File: src/rtl/subtractor_32bit.sv
// Registered 32-bit two's-complement subtractor (y = a - b) with borrow, overflow,
// zero and negative flags; one-cycle latency, one operation accepted per cycle.
module subtractor_32bit #(
    parameter int WIDTH = 32
) (
    input  logic             clk,
    input  logic             rst,
    input  logic [WIDTH:1]   a,
    input  logic [WIDTH:1]   b,
    output logic [WIDTH:1]   y,
    output logic             borrow,
    output logic             overflow,
    output logic             zero,
    output logic             negative
);

    // bin[i] is the borrow into cell i; bin[WIDTH+1] is the borrow out of the MSB.
    logic [WIDTH+1:1] bin;
    logic [WIDTH:1]   d;
    logic             ovf_c;

    assign bin[1] = 1'b0;

    for (genvar i = 1; i <= WIDTH; i++) begin : g_cell
        assign d[i]       = a[i] ^ b[i] ^ bin[i];
        assign bin[i + 1] = (~a[i] & b[i]) | (~(a[i] ^ b[i]) & bin[i]);
    end

    assign ovf_c = (a[WIDTH] != b[WIDTH]) && (d[WIDTH] != a[WIDTH]);

    always_ff @(posedge clk) begin
        if (rst) begin
            y        <= '0;
            borrow   <= 1'b0;
            overflow <= 1'b0;
            zero     <= 1'b1;
            negative <= 1'b0;
        end else begin
            y        <= d;
            borrow   <= bin[WIDTH + 1];
            overflow <= ovf_c;
            zero     <= (d == '0);
            negative <= d[WIDTH];
        end
    end

endmodule

File: config.mk
export PLATFORM = ihp-sg13g2
export DESIGN_NAME = subtractor_32bit
export DESIGN_NICKNAME = d
export VERILOG_FILES = /design/src/rtl/subtractor_32bit.sv
export SDC_FILE = /design/constraint.sdc
export NUM_CORES = 1
export LEC_CHECK = 0
export BUFFER_PORTS_ARGS = -buffer_cell sg13g2_buf_4
export CAP_MARGIN = 20
export CORE_MARGIN = 20
export CORE_UTILIZATION = 45
export CTS_BUF_LIST = sg13g2_buf_16
export DETAILED_ROUTE_END_ITERATION = 8
export PLACE_DENSITY = 0.69
export SYNTH_ARGS = -nofsm -noshare
export SYNTH_HDL_FRONTEND = slang
export SYNTH_SLANG_ARGS = --single-unit
File: constraint.sdc
create_clock -name clk -period 5.1 [get_ports clk]
set_input_delay 0.255 -clock clk [delete_from_list [all_inputs] [get_ports clk]]
set_output_delay 0.255 -clock clk [all_outputs]
set_load 0.03 [all_outputs]
== After elaboration in Yosys (flattened, before gate mapping) ==
Index checks and enable logic that the tools add are counted.
Word-level totals
  output and inout bits: 36
  register bits: 36
Cells by class
  reduce and logical (&&, ||, !) cells: 2
  equal/unequal tests: 2
  bitwise logic cells: 220
Operator list (count)
  $and 1x1->1: 63
  $not 1->1: 63
  $xor 1x1->1: 63
  $logic_not 32->1: 1
  $or 1x1->1: 31
  $ne 1x1->1: 2
  $logic_and 1x1->1: 1

== Logic depth before layout (Yosys ltp) ==
Gate-level depths: netlist of the first run.
  word-level depth: 65
  gate-level depth with buffers: 17

== Worst setup path before layout of the first run ==
OpenSTA, ideal clock, no wires.
  path kind: input to register
  start point: input port a[1] (netlist bit)
  end point: register zero
  setup slack: 2.775 ns
  data required time: 4.981 ns
  library setup time: 0.119 ns
  stages: 16
  arrival time: 2.206 ns
  buffers on the path: 2
  path through: nand2b_1 buf_4 a221oi_1 nor4_1 nor4_2 a221oi_1 o21ai_1 and3_2 nand2_2 a221oi_1 nor2_1 a221oi_1 buf_2 mux2_2 xnor2_1 a21o_1
Between the ends
  cells in the longest elaborated chain, start to end: 64
  elaborated cells on any way between the ends: 95
RTL lines
  start: declaration: line 8  | input logic [WIDTH:1] a,
  $not 1->1: line 26  | assign bin[i + 1] = (~a[i] & b[i]) | (~(a[i] ^ b[i]) & bin[i]);
  $and 1x1->1 (2 in series): line 26
  $or 1x1->1: line 26
  $and 1x1->1: line 26
  $or 1x1->1: line 26
  $and 1x1->1: line 26
  $or 1x1->1: line 26
  $and 1x1->1: line 26
  [... 47 more ...]
  $and 1x1->1: line 26
  $or 1x1->1: line 26
  $and 1x1->1: line 26
  $or 1x1->1: line 26
  $and 1x1->1: line 26
  $or 1x1->1: line 26
  $xor 1x1->1: line 25  | assign d[i] = a[i] ^ b[i] ^ bin[i];
  $logic_not 32->1 (*): line 42  | zero <= (d == '0);
  end signal: assignment: line 42
  end: declaration: line 13  | output logic zero,
Mark *: on every way between the ends. The rest lies on a longest branch, timed or not.
A chain may end at the register's enable or synchronous reset.

== Final worst setup path of the first run ==
Same ends and word-level chain as after synthesis.

==> qor.csv, run 1 <==
metric;value;unit
Netlist cell types;34;
Critical Path Slowest Stage Cell;a221oi_1;
Min-Delay Path Class;in -> reg;
initial DRC count;128;
Tapcells;0;
antenna cells;0;
starting density of the core;47.3;%
wire length per cell;21.9;um
sum of buffers and inverters on the critical path;1;
max-slew violations;0;
Sw Ratio;23.9;%
postcts setup bufs;0;
Final HPWL DP;10.5;mm
critical path required time;5.14;ns
WL Metal2;6.61;mm
worst vdd ir;2.20;mV
GP Congestion;0.543;
Syn Area/Cell;12.8;um2
cell taking the most area after synthesis;dfrbpq_1;
H-tree depth reported by CTS;3;
WL Metal4;94;um
TritonRoute pass-1 iters;4;
Top delay family on crit path;compound AO/OA/AOI/OAI gates;
relative slew slack;83.3;%
fmax;375;MHz
DR vias/cell;5.37;
area grow syn2layout;37.4;%
cell area after layout;0.00759;mm2
outcome;complete, no violations;
Die ar.;0.0227;mm2
die width;151;um
TritonCTS Sinks;35;
Ys Warns;1;
Mapped Cells;432;
clock power share;35.0;%
port bufs;101;
hold depth;2;
initial antenna violation count;0;
register bit total from synthesis;35;
Die H;151;um
Slew @ Worst Pin;0.418;ns
Setup crit end kind;register;
area occupied by multi-input gates;0.00351;mm2
Clock Path Buffers;2;
max-cap violation count;0;
CP max stage delay;0.28;ns
NumNets Final;634;
ranking of synthesized cells by area;dfrbpq_1, xnor2_1, nor2_1;
Num CTS Buffers;9;
TritonCTS clock tree;built;
post-cts resize count;0;
Hold Fails Final Rpt;0;
final WL;12.5;mm
Yosys top cell area share;31.0;%
fin crit period;2.67;ns
Area after DPL;0.00715;mm2
Internal Power;791;uW
Core ar.;0.0117;mm2
hold_buf cts;0;
Crit path arrival time;2.71;ns
Switch Pwr;248;uW
IO Count;102;
GRT Total Usage;7.65;%
DR vias;3064;
Tcrit/Tclk final;52.4;%
Crit path depth;15;
RSZ-0062 raised after global routing;false;
Metal3 WL;5.78;mm
crit path launch type;input pin;
# fillers;653;
Seq pwr share;40.3;%
GR Overflow Total;0;
most used cell, CP;a221oi_1;
pins over their fanout limit;0;
largest net degree at the start of global routing;9;
CP cell instances;buf_4, nand2b_1, a221oi_1, nor4_1, nor4_2, a221oi_1, o21ai_1, and3_2, nand2_2, a221oi_1, nor2_1, a221oi_1, mux2_2, xnor2_1, a21o_1;
global-route wire length before repair;19.5;mm
Mapped Area;0.00552;mm2
post-route ant nets;0;
floorplan row count;28;
Worst Hold Launch;rst;
Min-Delay Endpoint;y[1];
# DRC;0;
crit path kind;in -> reg;
share of cells above drive strength 1;20.5;%
Logic pwr share;24.7;%
Reg area;0.00171;mm2
Worst Path Max Fanout;7;
number of global-route vias before repair;3186;
final setup vio count;0;
Seq/Total Area, Yosys;31.0;%
setup_tns;0;ns
CTS root buffer;buf_16;
leakage power total;0.304;uW
pwr dens;137;mW/mm2
Worst-path clk slew;0.02;ns
[metal layers]
metal / vias up / share of wire [%] / track usage, %
Metal2: 1331 / 53 / 18.5
Metal3: 20 / 46 / 12.7
Metal4: 0 / 0.75 / 0
Metal5: - / 0 / 0
Metal1: 1713 / - / -
[Yosys cell counts, drive strengths merged]
master / number
nor2: 61
nor4: 7
and3: 5
a221oi: 9
nor2b: 23
nand3: 8
xor2: 12
nor3: 16
or2: 4
mux2: 10
a21oi: 26
xnor2: 31
dfrbpq: 35
nand4: 3
a22oi: 2
nand3b: 2
tiehi: 1
nand2b: 28
buf: 16
nand2: 40
a21o: 11
o21ai: 38
or3: 3
inv: 30
and4: 3
and2: 8
[state kept, by name, indices dropped and copies added, names as in the netlist]
register  flops
y            32
borrow        1
overflow      1
zero          1
[layout make-up]
cell class / instances / area share, %
multi-input cells: 350 / 46.3
flip-flops and latches: 35 / 22.6
repair buffers: 107 / 19.9
clock buffers: 9 / 5.38
tie cells: 35 / 3.35
inverters: 30 / 2.15
clock inverters: 5 / 0.359
[stage by stage]
stage	hold slack [ns]	setup slack (ns)	power (uW)	instances	utilization, %
floorplan	0.374	2.78	578	466	-
global placement	0.392	2.37	675	557	61.2
detailed placement	0.393	2.27	679	557	61.2
CTS	0.218	2.45	1050	571	65.0
global route	0.221	2.18	1090	571	65.0
finish	0.227	2.43	1040	571	65.0
[cell families (layout without fill, tap and decap cells)]
kind of cell | count (synthesis) | in the layout | share of synthesized area, %
flops | 35 | 35 | 31.0
xor+xnor | 43 | 43 | 11.3
buf+inv | 46 | 151 | 5.25
simple gates | 211 | 211 | 33.1
compound gates | 86 | 86 | 15.8
mux | 10 | 10 | 3.32
other cells | 1 | 35 | 0.131
[worst max-delay path by stage]
stage | endpoint | slack (ns) | startpoint
final | zero | 2.43 | a[1]
after global routing | zero | 2.18 | a[1]
after CTS | zero | 2.45 | a[1]
after detailed placement | zero | 2.27 | a[1]
after global placement | zero | 2.37 | a[1]
after floorplan | zero | 2.78 | a[1]
[cells in the final DEF, fill, tap and decap left out, types with 10 or more instances in the layout]
master	Yosys	layout
a21o_1	10	10
a21oi_1	26	26
buf_4	1	101
dfrbpq_1	35	35
inv_1	30	35
nand2_1	39	39
nand2b_1	28	28
nor2_1	61	61
nor2b_1	23	23
nor3_1	14	14
o21ai_1	38	38
tiehi	1	35
xnor2_1	31	31
xor2_1	12	12
[power by group through the flow]
stage,combinational (uW),sequential [uW],clock (uW)
CTS,259,419,371
finish,257,419,364
global route,282,421,384
global placement,254,421,0
detailed placement,257,422,0
floorplan,127,451,0
(Power assumes the default switching activity.)
==> inputs of run 2 (changes only) <==
==> constraint.sdc (replaced) <==
create_clock -name clk -period 2.7 [get_ports clk]
set_input_delay 0.135 -clock clk [delete_from_list [all_inputs] [get_ports clk]]
set_output_delay 0.135 -clock clk [all_outputs]
set_load 0.03 [all_outputs]
==> qor.csv, run 2 (synthesis gave the netlist of run 1 again) <==
metric;value;unit;change
outcome;complete, no violations;;unchanged
area grow syn2layout;37.9;%;was 37.4%
port bufs;101;;unchanged
Final HPWL DP;10.4;mm;was 10.5 mm
Tapcells;0;;unchanged
Worst Path Max Fanout;4;;was 7
Biggest register;y;;unchanged
initial antenna violation count;0;;unchanged
Final Power;1950;uW;was 1040 uW
setup_tns;0;ns;unchanged
crit path launch type;input pin;;unchanged
die width;151;um;unchanged
worst vdd ir;2.74;mV;was 2.20 mV
GRT Total Usage;7.50;%;was 7.65%
final WL;12.0;mm;was 12.5 mm
pins over their fanout limit;0;;unchanged
Largest register FFs;32;;unchanged
Tcrit/Tclk final;86.1;%;
fmax;430;MHz;
Critical Path Slowest Stage Cell;a221oi_1;;unchanged
Die H;151;um;unchanged
Top delay family on crit path;compound AO/OA/AOI/OAI gates;;unchanged
NumNets Final;638;;was 634
H-tree depth reported by CTS;3;;unchanged
pwr dens;256;mW/mm2;was 137 mW/mm2
Clock Path Buffers;2;;unchanged
CP cell instances;buf_4, xor2_1, nor4_1, nand2_1, nor4_2, a221oi_1, o21ai_1, and3_2, nand2_2, a21oi_1, o21ai_1, a221oi_1, mux2_2, xnor2_1, a21o_1;;was buf_4, nand2b_1, a221oi_1, nor4_1, nor4_2, a221oi_1, o21ai_1, and3_2, nand2_2, a221oi_1, nor2_1, a221oi_1, mux2_2, xnor2_1, a21o_1
RSZ-0062 raised after global routing;false;;unchanged
fin util;65.2;%;was 65.0%
GR Overflow Total;0;;unchanged
Area after DPL;0.00718;mm2;was 0.00715 mm2
Crit path arrival time;2.37;ns;was 2.71 ns
post-route ant nets;0;;unchanged
DR vias;3080;;was 3,064
Crit path depth;15;;unchanged
Min-Delay Endpoint;y[1];;unchanged
leakage power total;0.308;uW;was 0.304 uW
Setup crit end kind;register;;unchanged
Core ar.;0.0117;mm2;unchanged
crit path kind;in -> reg;;unchanged
starting density of the core;47.3;%;unchanged
Setup WS post-layout;0.375;ns;was 2.43 ns
Slew @ Worst Pin;0.330;ns;was 0.418 ns
TritonCTS clock tree;built;;unchanged
relative slew slack;86.8;%;was 83.3%
TritonCTS Sinks;35;;unchanged
Min-Delay Path Class;in -> reg;;unchanged
Worst Hold Launch;rst;;unchanged
global-route wire length before repair;19.3;mm;was 19.5 mm
share of cells above drive strength 1;20.3;%;was 20.5%
TritonRoute pass-1 iters;4;;unchanged
wire length per cell;20.9;um;was 21.9 um
GP Congestion;0.544;;was 0.543
# DRC;0;;unchanged
IO Count;102;;unchanged
floorplan row count;28;;unchanged
max-slew violations;0;;unchanged
number of global-route vias before repair;3187;;was 3,186
postcts setup bufs;0;;unchanged
fin crit period;2.33;ns;
pre-CTS setup slack;0.214;ns;was 2.27 ns
Num CTS Buffers;9;;unchanged
hold_buf cts;0;;unchanged
Worst-path clk slew;0.02;ns;about the same
antenna cells;0;;unchanged
Hold Fails Final Rpt;0;;unchanged
most frequent cells in the layout;buf_4, nor2_1, nand2_1;;unchanged
DR vias/cell;5.36;;was 5.37
final setup vio count;0;;unchanged
initial DRC count;146;;was 128
post-cts resize count;0;;unchanged
largest net degree at the start of global routing;9;;unchanged
# fillers;619;;was 653
Die ar.;0.0227;mm2;unchanged
CP max stage delay;0.30;ns;was 0.28 ns
critical path required time;2.74;ns;was 5.14 ns
CTS root buffer;buf_16;;unchanged
max-cap violation count;0;;unchanged
cell area after layout;0.00762;mm2;was 0.00759 mm2
sum of buffers and inverters on the critical path;1;;unchanged
hold depth;2;;unchanged
most common cell after layout, fill and taps aside;buf_4;;unchanged
==> run 2: changes by cell type in the layout (fill, tap and decap cells not counted) <==
cell   delta
buf_1     +4
==> run 2: area by class of cell <==
class	instances	area [um2]	share of cell area, %
clock buffers	9	408	5.36
clock inverters	5	27.2	0.357
inverters	30	163	2.14
multi-input cells	350	3510	46.1
flip-flops and latches	35	1710	22.5
tie cells	35	254	3.33
repair buffers	111	1540	20.2
==> run 2: where the power goes <==
| group | total [uW] | switching (uW) | internal (uW) |
|---|---|---|---|
| logic | 486 | 260 | 227 |
| registers | 791 | 11.3 | 780 |
| clock network | 677 | 188 | 489 |
| total | 1950 | 458 | 1500 |
==> run 2: stage by stage <==
stage          cells  hold WS (ns)
4_1_cts          575         0.110
3_3_place_gp     561         0.287
6_report         575         0.121
3_5_place_dp     561         0.287
2_1_floorplan    466         0.254
5_1_grt          575         0.116
==> run 2: routing by layer <==
metal / track usage, % / vias to the layer above / routed length, um
Metal1: - / 1722 / -
Metal2: 18.1 / 1327 / 6320
Metal3: 12.5 / 31 / 5560
Metal4: 0 / 0 / 116
Metal5: 0 / - / 0
==> run 2: worst max-delay path by stage <==
stage	end	from
floorplan	zero	a[1]
global placement	zero	a[1]
detailed placement	zero	a[5]
CTS	zero	a[5]
global route	zero	a[5]
finish	zero	a[5]
